**src/rtl/bp_pkg.sv**
```systemverilog
// Shared definitions for the branch-predictor pipeline companion.
// Holds the default sizing parameters, the predictor's outcome encoding, and
// a saturating-increment helper used by the statistics counters.
package bp_pkg;

  localparam int unsigned DEPTH_DEFAULT = 8;
  localparam int unsigned CNT_W_DEFAULT = 16;

  // Predictor outcome encoding
  localparam logic PRED_TAKEN     = 1'b1;
  localparam logic PRED_NOT_TAKEN = 1'b0;

  // Increment val, holding at the all-ones value of a width-bit counter.
  // Works on a 32-bit carrier; callers truncate to their own width.
  function automatic logic [31:0] sat_inc(input logic [31:0] val, input int unsigned width);
    logic [31:0] max_val;
    max_val = (width >= 32) ? 32'hFFFF_FFFF : ((32'd1 << width) - 32'd1);
    return (val >= max_val) ? max_val : val + 32'd1;
  endfunction

endpackage

```
**src/rtl/bp_fifo.sv**
```systemverilog
// 1-bit-wide synchronous FIFO holding in-flight branch predictions.
// Ports:
//   clk, rst_n         clock, async active-low reset
//   push, push_data    write one prediction at the tail
//   pop                drop the head entry
//   head               current head value (valid when !empty)
//   count              number of stored entries (0..DEPTH)
//   full, empty        status flags
// Push and pop in the same cycle are both honoured, including when full.
module bp_fifo #(
  parameter int unsigned DEPTH = 8,
  parameter int unsigned AW    = $clog2(DEPTH)
) (
  input  logic          clk,
  input  logic          rst_n,
  input  logic          push,
  input  logic          push_data,
  input  logic          pop,
  output logic          head,
  output logic [AW:0]   count,
  output logic          full,
  output logic          empty
);

  localparam logic [AW:0] FULL_CNT = (AW + 1)'(DEPTH);

  logic [DEPTH-1:0] mem_q;
  logic [AW-1:0]    wr_ptr_q, rd_ptr_q;
  logic [AW:0]      count_q, count_d;
  logic             do_push, do_pop;

  assign empty   = (count_q == '0);
  assign full    = (count_q == FULL_CNT);
  assign do_pop  = pop & ~empty;
  // A full FIFO still accepts a push when the head leaves in the same cycle
  assign do_push = push & (~full | do_pop);
  assign head    = mem_q[rd_ptr_q];
  assign count   = count_q;

  always_comb begin
    count_d = count_q;
    unique case ({do_push, do_pop})
      2'b10:   count_d = count_q + (AW + 1)'(1);
      2'b01:   count_d = count_q - (AW + 1)'(1);
      default: count_d = count_q;
    endcase
  end

  always_ff @(posedge clk or negedge rst_n) begin
    if (!rst_n) begin
      mem_q    <= '0;
      wr_ptr_q <= '0;
      rd_ptr_q <= '0;
      count_q  <= '0;
    end else begin
      if (do_push) begin
        mem_q[wr_ptr_q] <= push_data;
        wr_ptr_q        <= wr_ptr_q + AW'(1);
      end
      if (do_pop) begin
        rd_ptr_q <= rd_ptr_q + AW'(1);
      end
      count_q <= count_d;
    end
  end

endmodule

```
**src/rtl/branch_resolver.sv**
```systemverilog
// Pipeline-side companion to the 2-bit saturating-counter branch predictor.
// Issues predictor lookups for fetched branches, queues the returned
// predictions in order, and on each resolve compares the oldest prediction
// with the real outcome, trains the predictor and keeps accuracy statistics.
// Ports:
//   clk, rst_n                 clock, async active-low reset
//   br_fetch / fetch_ready     fetch offers a branch / one may be accepted
//   br_resolve, br_taken       execute resolves the oldest branch, real outcome
//   pred_request               predictor lookup (same cycle as accept)
//   pred_prediction            predictor answer, valid the cycle after request
//   pred_result, pred_taken    predictor training strobe and outcome
//   mispredict, pred_out       registered result of the branch just resolved
//   resolve_err                sticky: resolve with nothing in flight
//   total_cnt, miss_cnt        saturating statistics
module branch_resolver
  import bp_pkg::*;
#(
  parameter int unsigned DEPTH = DEPTH_DEFAULT,
  parameter int unsigned CNT_W = CNT_W_DEFAULT
) (
  input  logic             clk,
  input  logic             rst_n,
  input  logic             br_fetch,
  output logic             fetch_ready,
  input  logic             br_resolve,
  input  logic             br_taken,
  output logic             pred_request,
  input  logic             pred_prediction,
  output logic             pred_result,
  output logic             pred_taken,
  output logic             mispredict,
  output logic             pred_out,
  output logic             resolve_err,
  output logic [CNT_W-1:0] total_cnt,
  output logic [CNT_W-1:0] miss_cnt
);

  localparam int unsigned AW       = $clog2(DEPTH);
  localparam logic [AW:0] FULL_CNT = (AW + 1)'(DEPTH);

  logic             pend_q, pend_d;
  logic             mispredict_q, mispredict_d;
  logic             pred_out_q, pred_out_d;
  logic             resolve_err_q, resolve_err_d;
  logic [CNT_W-1:0] total_q, total_d, miss_q, miss_d;
  logic [31:0]      total_inc, miss_inc;

  logic        fifo_head, fifo_full, fifo_empty, fifo_push, fifo_pop;
  logic [AW:0] fifo_count;
  logic [AW:0] occ;
  logic        accept, res_valid, use_bypass, pred_sel;

  // In-flight branches: captured entries plus the one awaiting its prediction
  assign occ        = fifo_count + (AW + 1)'(pend_q);
  assign res_valid  = br_resolve & (occ != '0);
  // At full occupancy a resolve frees a slot in the same cycle
  assign fetch_ready = (occ != FULL_CNT) | br_resolve;
  assign accept      = br_fetch & fetch_ready;
  // Empty FIFO with something in flight means the pending lookup is the oldest
  assign use_bypass  = res_valid & fifo_empty;
  assign pred_sel    = fifo_empty ? pred_prediction : fifo_head;

  assign fifo_pop  = res_valid & ~fifo_empty;
  assign fifo_push = pend_q & ~use_bypass;

  assign pred_request = accept;
  assign pred_result  = res_valid;
  assign pred_taken   = res_valid ? br_taken : PRED_NOT_TAKEN;

  bp_fifo #(
    .DEPTH (DEPTH)
  ) u_fifo (
    .clk       (clk),
    .rst_n     (rst_n),
    .push      (fifo_push),
    .push_data (pred_prediction),
    .pop       (fifo_pop),
    .head      (fifo_head),
    .count     (fifo_count),
    .full      (fifo_full),
    .empty     (fifo_empty)
  );

  assign total_inc = sat_inc(32'(total_q), CNT_W);
  assign miss_inc  = sat_inc(32'(miss_q), CNT_W);

  always_comb begin
    pend_d        = accept;
    mispredict_d  = 1'b0;
    pred_out_d    = pred_out_q;
    resolve_err_d = resolve_err_q;
    total_d       = total_q;
    miss_d        = miss_q;
    if (res_valid) begin
      mispredict_d = (pred_sel != br_taken);
      pred_out_d   = pred_sel;
      total_d      = total_inc[CNT_W-1:0];
      if (pred_sel != br_taken) begin
        miss_d = miss_inc[CNT_W-1:0];
      end
    end else if (br_resolve) begin
      resolve_err_d = 1'b1;
    end
  end

  always_ff @(posedge clk or negedge rst_n) begin
    if (!rst_n) begin
      pend_q        <= 1'b0;
      mispredict_q  <= 1'b0;
      pred_out_q    <= 1'b0;
      resolve_err_q <= 1'b0;
      total_q       <= '0;
      miss_q        <= '0;
    end else begin
      pend_q        <= pend_d;
      mispredict_q  <= mispredict_d;
      pred_out_q    <= pred_out_d;
      resolve_err_q <= resolve_err_d;
      total_q       <= total_d;
      miss_q        <= miss_d;
    end
  end

  assign mispredict  = mispredict_q;
  assign pred_out    = pred_out_q;
  assign resolve_err = resolve_err_q;
  assign total_cnt   = total_q;
  assign miss_cnt    = miss_q;

  logic unused_full;
  assign unused_full = fifo_full;

endmodule
```
**config.mk**
```make
export PLATFORM = ihp-sg13g2
export DESIGN_NAME = branch_resolver
export DESIGN_NICKNAME = d
export VERILOG_FILES = /design/src/rtl/bp_pkg.sv /design/src/rtl/bp_fifo.sv /design/src/rtl/branch_resolver.sv
export SDC_FILE = /design/constraint.sdc
export NUM_CORES = 1
export LEC_CHECK = 0
export BUFFER_PORTS_ARGS = -buffer_cell sg13g2_buf_2
export CAP_MARGIN = 10
export CORE_ASPECT_RATIO = 1.75
export CORE_MARGIN = 35
export CORE_UTILIZATION = 45
export CTS_CLUSTER_DIAMETER = 100
export DETAILED_ROUTE_END_ITERATION = 12
export GPL_ROUTABILITY_DRIVEN = 0
export PLACE_DENSITY = 0.75
export SLEW_MARGIN = 10
export SYNTH_ARGS = -nofsm -noshare
export SYNTH_HDL_FRONTEND = slang
export SYNTH_HIERARCHICAL = 1
export SYNTH_SLANG_ARGS = --single-unit
```
**constraint.sdc**
```tcl
create_clock -name clk -period 2.2 [get_ports clk]
set_input_delay 0.22 -clock clk [delete_from_list [all_inputs] [get_ports clk]]
set_output_delay 0.22 -clock clk [all_outputs]
set_load 0.1 [all_outputs]
```
==> reports/metrics.csv, run 1 <==
stage,metric,value,unit
worst_hold_path,hold_path.class,in2reg,
sta,period_share,79.9,%
floorplan,die_width,151,um
power,powerDensity,677,nW/um^2
clocking,numCtsBuffers,9,
global_route,antenna_found_initial,0,
sta,slew_viol_final,0,
global_route,grt_start_max_net_pins,9,
clocking,tritoncts,built,
clocking,ctsHoldBuffers,0,
floorplan,io_pins,45,
global_route,grt_overflow,0,
detailed_routing,drt_iter0_drc,127,
power,total_power,3850,uW
synthesis,yosys_warnings,4,
clocking,cts_setup_buffers,0,
clocking,cts.clk_slew.worst_paths,0.05,ns
critical_path,crit_path_frequent_cell,a22oi_1,
critical_path,cp_max_fo,8,
detailed_routing,first_pass_iters,4,
detailed_routing,drc,0,
sta,slew_headroom,87.0,%
detailed_routing,routed_via_density,6.26,
floorplan,rows,36,
floorplan,die_y,212,um
critical_path,end_kind,flip-flop,
floorplan,initial_core_util,47.1,%
global_route,grt_pass1_wl,15.0,mm
critical_path,cp_slowest_cell,or4_2,
finish,antenna_cells,0,
floorplan,dieArea,32000,um^2
clocking,cts_resized,0,
power,max-vdd-ir-drop,4940,uV
detailed_routing,drtAntennaViolNets,0,
critical_path,worstPathArrival,1.87,ns
floorplan,coreArea,11000,um^2
finish,syn2layout_area_growth,10.1,%
floorplan,tapCellCount,0,
critical_path,slowest_delay,0.27,ns
placement,dp_hpwl,8.10,mm
placement,dp.cells,342,
detailed_routing,drt_wl_total,9.90,mm
critical_path,cp_top_family,compound AO/OA/AOI/OAI gates,
power,power_leakage,0.353,uW
clocking,clk_latency,0.23,ns
global_route,grt_usage,4.32,%
critical_path,worstPathCellList,"or4_2, a22oi_1, inv_1, a21oi_1, buf_1, buf_1, nor2_1, a22oi_1, a22oi_1, o21ai_1",
critical_path,critPathRequiredTime,2.31,ns
clocking,cts-root-buf,buf_4,
sta,tightest_slew,0.327,ns
synthesis,syn_inst,284,
finish,layout.cells.non_filler,353,
sta,setup_violations,0,
clocking,htreeDepth,3,
sta,finalHoldViolCount,0,
detailed_routing,wl_per_cell,28.1,um
finish,layout-drive-gt1-share,17.6,%
critical_path,critPathLaunchType,flip-flop,
clocking,clock-sinks,54,
global_route,grt_pass1_vias,2192,
synthesis,avgSynthCellArea,18.2,um^2
run,max-cap-violations,0,
critical_path,critPathKind,reg2reg,
placement,io_buffers,44,
detailed_routing,num_vias,2210,
sta,clock_skew,0.00377,ns
synthesis,syn_area,5160,um^2
clocking,cts_buffer_depth,2,
outcome,status,"complete, no violations",
sta,fmax,569,MHz
sta,fin_setup_tns,0,ns
sta,drv_fanout,0,
finish,fin_nets,359,
sta,rsz0062_at_grt,no,
critical_path,crit_buf_inv,3,
sta,fin_crit,1.76,ns
synthesis,synth_fp_nets,290,
-- report_power, final --
part,internal [uW],switching [uW]
Clock,154,201
Combinational,486,1040
Sequential,1770,202
-- registers in the layout, summed over array words and instances (netlist names) --
| signal | flops |
|---|---|
| total_cnt | 16 |
| resolve_err | 1 |
| pred_out | 1 |
| u_fifo/mem_q | 8 |
| u_fifo/wr_ptr_q | 3 |
| u_fifo/count | 4 |
| pend_q | 1 |
| miss_cnt | 16 |
| u_fifo/rd_ptr_q | 3 |
| mispredict | 1 |
-- routing by layer --
metal / vias up / wire [um] / track usage, %
Metal1: 1176 / - / -
Metal2: 979 / 5460 / 11.1
Metal3: 55 / 4150 / 6.55
Metal4: 0 / 293 / 0
Metal5: - / 0 / 0
-- worst paths after layout --
kind	startpoint	cells past startpoint	slack (ns)	endpoint
worst max-delay path	u_fifo/count[1]	10	0.44	u_fifo/count[2]
worst min-delay path	br_fetch	4	0.19	pend_q
worst max register to register	u_fifo/count[1]	10	0.44	u_fifo/count[2]
worst min register to register	u_fifo/wr_ptr_q[0]	1	0.30	u_fifo/wr_ptr_q[0]
max in group asynchronous	rst_n	4	1.41	mispredict
min in group asynchronous	rst_n	1	0.20	u_fifo/mem_q[4]
-- stage by stage --
step / worst slack, ns / area (um^2) / utilization, % / hold slack (ns)
global placement: 0.519 / 5540 / 50.5 / 0.275
finish: 0.442 / 5680 / 51.8 / 0.188
CTS: 0.467 / 5680 / 51.8 / 0.177
detailed placement: 0.477 / 5540 / 50.5 / 0.286
global route: 0.274 / 5680 / 51.8 / 0.167
floorplan: 0.243 / 5160 / - / 0.264
-- cell type report --
class                   instances  area [um^2]
flip-flops and latches         54         2650
clock inverters                 2         10.9
repair buffers                 70          591
inverters                      15         81.6
fillers                       642         5290
multi-input cells             203         2220
clock buffers                   9          131
-- worst reg2reg max path, stage delays in order (launching register included) --
cell and delay [ns]:
dfrbpq_1 0.25, or4_2 0.27, a22oi_1 0.23, inv_1 0.14, a21oi_1 0.14, buf_1 0.18, buf_1 0.17, nor2_1 0.06
a22oi_1 0.08, a22oi_1 0.07, o21ai_1 0.05
-- placed cells by master, fill, tap and decap left out, types with 3 or more instances in the layout --
| cell | count |
|---|---|
| a21oi_1 | 11 |
| a22oi_1 | 5 |
| and2_1 | 3 |
| buf_1 | 24 |
| buf_2 | 46 |
| buf_4 | 9 |
| dfrbpq_1 | 54 |
| inv_1 | 17 |
| mux2_1 | 17 |
| nand2_1 | 28 |
| nand2b_1 | 7 |
| nand3_1 | 15 |
| nand3b_1 | 3 |
| nand4_1 | 11 |
| nor2_1 | 18 |
| nor2b_1 | 9 |
| nor3_1 | 15 |
| nor4_1 | 6 |
| o21ai_1 | 17 |
| or2_1 | 3 |
| xnor2_1 | 16 |
No activity file was read; power rests on OpenSTA's default activity.
==> run 2, diff against run 1 <==
--- a/config.mk
+++ b/config.mk
@@ -13,7 +13,7 @@
 export CTS_CLUSTER_DIAMETER = 100
 export DETAILED_ROUTE_END_ITERATION = 12
 export GPL_ROUTABILITY_DRIVEN = 0
-export PLACE_DENSITY = 0.75
+export PLACE_DENSITY = 0.78
 export SLEW_MARGIN = 10
 export SYNTH_ARGS = -nofsm -noshare
 export SYNTH_HDL_FRONTEND = slang
==> constraint.sdc (replaced) <==
create_clock -name clk -period 1.4 [get_ports clk]
set_input_delay 0.14 -clock clk [delete_from_list [all_inputs] [get_ports clk]]
set_output_delay 0.14 -clock clk [all_outputs]
set_load 0.1 [all_outputs]
==> run 2 against run 1 <==
Effect of this change:
- fmax increased by 21%
- combinational power is 99% higher
- die area unchanged
- first-iteration DRC count is 6.3% lower
- critical endpoint is now miss_cnt[3]
- sequential power increased by 59%
- the flow now finishes with violations (negative setup slack)
- largest cell class unchanged
- final area rose by 15%
- critical path depth shrank 1
- highest routed layer unchanged
==> reports/metrics.csv, run 2 (synthesis gave the netlist of run 1 again) <==
stage,metric,value,unit
power,max-vdd-ir-drop,11000,uV
global_route,grt_usage,4.56,%
critical_path,critPathKind,reg2reg,
critical_path,r2r_start,u_fifo/rd_ptr_q[0],
critical_path,end_kind,flip-flop,
clocking,ctsHoldBuffers,0,
power,power_leakage,0.317,uW
sta,tightest_slew,0.287,ns
finish,fin_nets,409,
detailed_routing,drt_iter0_drc,119,
sta,setup_violations,25,
sta,fin_crit,1.46,ns
floorplan,die_y,212,um
finish,final_common_cell,buf_1,
finish,design_area,6560,um^2
power,seqPwrFrac,46.1,%
detailed_routing,routed_via_density,5.93,
placement,io_buffers,44,
sta,timing.final.ws_setup,-0.0560,ns
sta,slew_viol_final,0,
worst_hold_path,min-delay-start,br_resolve,
detailed_routing,first_pass_iters,4,
worst_hold_path,hold_path.class,in2reg,
finish,antenna_cells,0,
run,max-cap-violations,0,
floorplan,tapCellCount,0,
sta,period_share,104,%
clocking,clk_latency,0.24,ns
floorplan,dieArea,32000,um^2
placement,dpl_cell_area,6040,um^2
outcome,status,finished with violations,
power,power.net_switching,2490,uW
sta,clock_skew,0.00815,ns
placement,dp_hpwl,8.50,mm
critical_path,critPathLaunchType,flip-flop,
power,sw_frac_of_total,36.7,%
critical_path,worstPathArrival,1.57,ns
global_route,grt_overflow,0,
detailed_routing,wl_per_cell,26.5,um
finish,layout-drive-gt1-share,31.4,%
critical_path,cp_max_fo,8,
sta,rsz0062_at_grt,yes,
power,p_comb_share,44.9,%
clocking,numCtsBuffers,9,
clocking,tritoncts,built,
global_route,grt_start_max_net_pins,9,
floorplan,coreArea,11000,um^2
power,p_int,4300,uW
finish,syn2layout_area_growth,27.1,%
sta,fin_setup_tns,-0.719,ns
floorplan,die_width,151,um
detailed_routing,num_vias,2418,
floorplan,initial_core_util,47.1,%
global_route,grt_pass1_wl,16.3,mm
clocking,cts-root-buf,buf_4,
critical_path,critPathRequiredTime,1.51,ns
sta,drv_fanout,0,
clocking,cts_buffer_depth,2,
detailed_routing,drc,0,
finish,layout_common_cells,"buf_1 (59), buf_2 (49), dfrbpq_1 (37)",
critical_path,r2r_setup_slack,-0.06,ns
sta,slew_headroom,88.5,%
clocking,htreeDepth,3,
detailed_routing,drtAntennaViolNets,0,
outcome,violations,negative setup slack,
floorplan,rows,36,
clocking,clock-sinks,54,
sta,fin_hold_ws,0.120,ns
sta,fmax,687,MHz
finish,post-route-util,59.8,%
worst_hold_path,hold_depth,2,
critical_path,r2r_end,miss_cnt[3],
worst_hold_path,hold_end,resolve_err,
global_route,grt_pass1_vias,2363,
clocking,cts.clk_slew.worst_paths,0.05,ns
sta,finalHoldViolCount,0,
global_route,antenna_found_initial,0,
floorplan,io_pins,45,
power,powerDensity,1040,nW/um^2
critical_path,worstRegToRegCells,9,
detailed_routing,drt_wl_total,10.8,mm
power,clockPowerShare,9.0,%
## run 2: cell count changes in the layout (fill, tap and decap cells not counted), moves of 4 or more
cell,previous run,this run
nand2_2,0,4
nor4_2,2,7
buf_8,0,9
dfrbpq_1,54,37
nor3_2,1,8
buf_4,9,15
nand2_1,28,24
nor3_1,15,8
nor4_1,6,1
dfrbpq_2,0,17
buf_1,24,59
## run 2: final cells by class
| cell class | count | area [um^2] |
|---|---|---|
| clock inverters | 2 | 10.9 |
| inverters | 15 | 96.2 |
| multi-input cells | 203 | 2390 |
| clock buffers | 14 | 167 |
| fillers | 583 | 4410 |
| flip-flops and latches | 54 | 2680 |
| repair buffers | 120 | 1230 |
## run 2: worst max-delay path, stage by stage, from the launching register on
cell and delay [ns]:
dfrbpq_2 0.22, mux4_1 0.24, mux2_1 0.12, mux2_2 0.14
xnor2_1 0.12, buf_4 0.13, buf_1 0.08, nor4_2 0.15
nor2_1 0.06, o21ai_1 0.07
## run 2: worst max path at each step
stage,startpoint,end,slack (ns),cells after the start
floorplan,u_fifo/count[2],u_fifo/mem_q[3],-0.12,9
global placement,u_fifo/rd_ptr_q[0],miss_cnt[5],-0.08,9
detailed placement,u_fifo/rd_ptr_q[0],miss_cnt[5],-0.11,9
CTS,u_fifo/rd_ptr_q[0],miss_cnt[4],-0.06,9
global route,u_fifo/count[2],u_fifo/count[2],-0.14,10
finish,u_fifo/rd_ptr_q[0],miss_cnt[3],-0.06,9
## run 2: power by group through the flow
stage / Clock, uW / Combinational, uW / Sequential (uW)
2_1_floorplan: 0 / 1310 / 3890
3_5_place_dp: 0 / 2670 / 3160
3_3_place_gp: 0 / 2610 / 3140
6_report: 614 / 3050 / 3130
4_1_cts: 630 / 2750 / 3130
5_1_grt: 686 / 3230 / 3170
## run 2: per-layer routing
layer	up-vias	wire, um	share of wire (%)	GRT usage, %
Metal2	1079	6500	60	12.3
Metal3	50	4080	38	6.45
Metal5	-	0	0	0
Metal1	1289	-	-	-
Metal4	0	255	2.4	0
## run 2: metrics by stage
stage	total power (uW)	std cells	setup slack, ns
2_1_floorplan	5200	284	-0.121
3_3_place_gp	5740	382	-0.0805
3_5_place_dp	5830	382	-0.107
4_1_cts	6520	402	-0.0569
5_1_grt	7090	408	-0.145
6_report	6790	408	-0.0560
## run 2: timing repair
item                                    CTS  global route
resized for setup                        14            33
setup buffers                             4             6
endpoints found under the setup margin   34            41
pin swaps                                 1            11
==> run 3, diff against run 2 <==
--- a/config.mk
+++ b/config.mk
@@ -10,9 +10,9 @@
 export CORE_ASPECT_RATIO = 1.75
 export CORE_MARGIN = 35
 export CORE_UTILIZATION = 45
+export CTS_BUF_LIST = sg13g2_buf_4 sg13g2_buf_8
 export CTS_CLUSTER_DIAMETER = 100
 export DETAILED_ROUTE_END_ITERATION = 12
-export GPL_ROUTABILITY_DRIVEN = 0
 export PLACE_DENSITY = 0.78
 export SLEW_MARGIN = 10
 export SYNTH_ARGS = -nofsm -noshare
==> constraint.sdc (replaced) <==
create_clock -name clk -period 1.4 [get_ports clk]
set_input_delay 0.14 -clock clk [delete_from_list [all_inputs] [get_ports clk]]
set_output_delay 0.14 -clock clk [all_outputs]
set_load 0.005 [all_outputs]
==> run 3 against run 2 <==
Effect of this change:
- non-clock buffer count increased by 8
- the run still ends with negative setup slack unresolved
- cell count increased by 2.0%
- highest routed layer is now Metal5
- sequential power about the same
- routed wire length increased by 4.4%
- critical path depth unchanged
- worst setup slack got worse by 0.068 ns
- clock power decreased by 4.1%
==> reports/metrics.csv, run 3 (synthesis gave the netlist of run 1 again) <==
stage,metric,value,unit
outcome,status,finished with violations,
outcome,violations,negative setup slack,
critical_path,critPathKind,reg2reg,
global_route,grt_usage,4.55,%
critical_path,worstPathCellList,"mux4_1, mux2_1, mux2_2, xnor2_1, buf_4, buf_4, nor4_2, xnor2_1, nand2_1",
placement,gp_congestion,0.511,
critical_path,slowest_delay,0.24,ns
finish,layout_common_cells,"buf_1 (61), buf_2 (54), dfrbpq_1 (50)",
critical_path,cp_top_family,multiplexers,
global_route,grt_pass1_vias,2350,
power,power_leakage,0.320,uW
floorplan,dieArea,32000,um^2
floorplan,tapCellCount,0,
critical_path,r2r_start,u_fifo/rd_ptr_q[0],
placement,dpl_cell_area,5890,um^2
global_route,antenna_found_initial,0,
critical_path,cp_slowest_cell,mux4_1,
detailed_routing,drt_wl_total,11.3,mm
floorplan,initial_core_util,47.1,%
critical_path,worstRegToRegCells,9,
detailed_routing,metal3WireLength,4.48,mm
detailed_routing,drt_iter0_drc,108,
sta,finalHoldViolCount,0,
sta,drv_fanout,0,
critical_path,critPathLaunchType,flip-flop,
global_route,grt_start_max_net_pins,9,
run,max-cap-violations,0,
floorplan,die_y,212,um
power,powerDensity,910,nW/um^2
placement,dp_slack,-0.141,ns
detailed_routing,num_vias,2572,
finish,layout-drive-gt1-share,27.9,%
critical_path,r2r_setup_slack,-0.12,ns
clocking,clock-sinks,54,
critical_path,worstPathArrival,1.65,ns
detailed_routing,metal2Wirelength,6.38,mm
detailed_routing,first_pass_iters,4,
worst_hold_path,hold_path.class,in2reg,
detailed_routing,drc,0,
global_route,grt_pass1_wl,16.0,mm
sta,fin_hold_ws,0.132,ns
finish,antenna_cells,0,
sta,fin_setup_tns,-1.57,ns
clocking,numCtsBuffers,9,
clocking,htreeDepth,3,
worst_hold_path,hold_depth,4,
critical_path,crit_cells,9,
floorplan,die_width,151,um
floorplan,coreArea,11000,um^2
sta,setup_violations,28,
finish,design_area,6500,um^2
critical_path,crit_buf_inv,2,
sta,period_share,109,%
clocking,cts.clk_slew.worst_paths,0.06,ns
finish,final_common_cell,buf_1,
clocking,tritoncts,built,
placement,io_buffers,44,
sta,clock_skew,0.00982,ns
sta,tightest_slew,0.229,ns
clocking,clk_latency,0.24,ns
sta,rsz0062_at_grt,yes,
worst_hold_path,min-delay-start,br_fetch,
critical_path,r2r_end,miss_cnt[8],
floorplan,rows,36,
detailed_routing,routed_via_density,6.18,
finish,syn2layout_area_growth,25.9,%
sta,fin_crit,1.52,ns
sta,slew_viol_final,0,
sta,timing.final.ws_setup,-0.124,ns
floorplan,io_pins,45,
global_route,grt_overflow,0,
clocking,ctsHoldBuffers,0,
clocking,cts_buffer_depth,2,
detailed_routing,wl_per_cell,27.2,um
detailed_routing,wl_metal4,435,um
placement,dp_hpwl,8.33,mm
critical_path,critPathRequiredTime,1.52,ns
worst_hold_path,hold_end,pend_q,
critical_path,end_kind,flip-flop,
power,max-vdd-ir-drop,6210,uV
sta,slew_headroom,90.9,%
sta,fmax,656,MHz
clocking,cts-root-buf,buf_4,
critical_path,cp_max_fo,5,
detailed_routing,drtAntennaViolNets,0,
finish,fin_nets,417,
[run 3: changes by cell type in the layout (fill, tap and decap cells not counted), sizes merged]
| cell | before | now |
|---|---|---|
| buf | 134 | 137 |
| inv | 17 | 22 |
[run 3: worst max-delay path by stage]
| stage | startpoint | to | slack, ns |
|---|---|---|---|
| after floorplan | u_fifo/count[2] | miss_cnt[14] | -0.08 |
| after global placement | u_fifo/rd_ptr_q[0] | miss_cnt[3] | -0.09 |
| after detailed placement | u_fifo/rd_ptr_q[0] | miss_cnt[5] | -0.14 |
| after CTS | u_fifo/rd_ptr_q[0] | miss_cnt[13] | -0.06 |
| after global routing | u_fifo/rd_ptr_q[0] | miss_cnt[8] | -0.17 |
| final | u_fifo/rd_ptr_q[0] | miss_cnt[8] | -0.12 |
[run 3: cell type report]
cell class,instances,area [um^2]
flip-flops and latches,54,2650
clock inverters,7,38.1
multi-input cells,203,2390
inverters,15,88.9
repair buffers,128,1200
fillers,564,4470
clock buffers,9,131
[run 3: power breakdown]
| part | internal, uW | total, uW | switching, uW |
|---|---|---|---|
| logic | 1210 | 2230 | 1010 |
| clock network | 252 | 589 | 336 |
| registers | 2790 | 3100 | 316 |
| total | 4250 | 5920 | 1660 |
[run 3: metrics by stage]
stage          cells  utilization, %  total power, uW
2_1_floorplan    284               -             4280
3_3_place_gp     379            53.6             4760
3_5_place_dp     380            53.7             4850
4_1_cts          401            56.6             5580
5_1_grt          416            59.3             6240
6_report         416            59.3             5920
[run 3: worst min-delay path, stage by stage]
cell and delay (ns):
buf_2 0.06, inv_1 0.03, a21o_1 0.08, inv_2 0.04
[run 3: metal layers]
metal | vias up | part of all wire [%] | track usage [%]
Metal1 | 1305 | - | -
Metal3 | 80 | 40 | 6.64
Metal2 | 1182 | 56 | 12.1
Metal4 | 5 | 3.8 | 0
Metal5 | - | 0.18 | 0
[run 3: repair_timing]
action	in CTS	in global routing
pin swaps	21	16
resized for setup	17	31
setup endpoints to repair	30	47
setup buffers	6	17
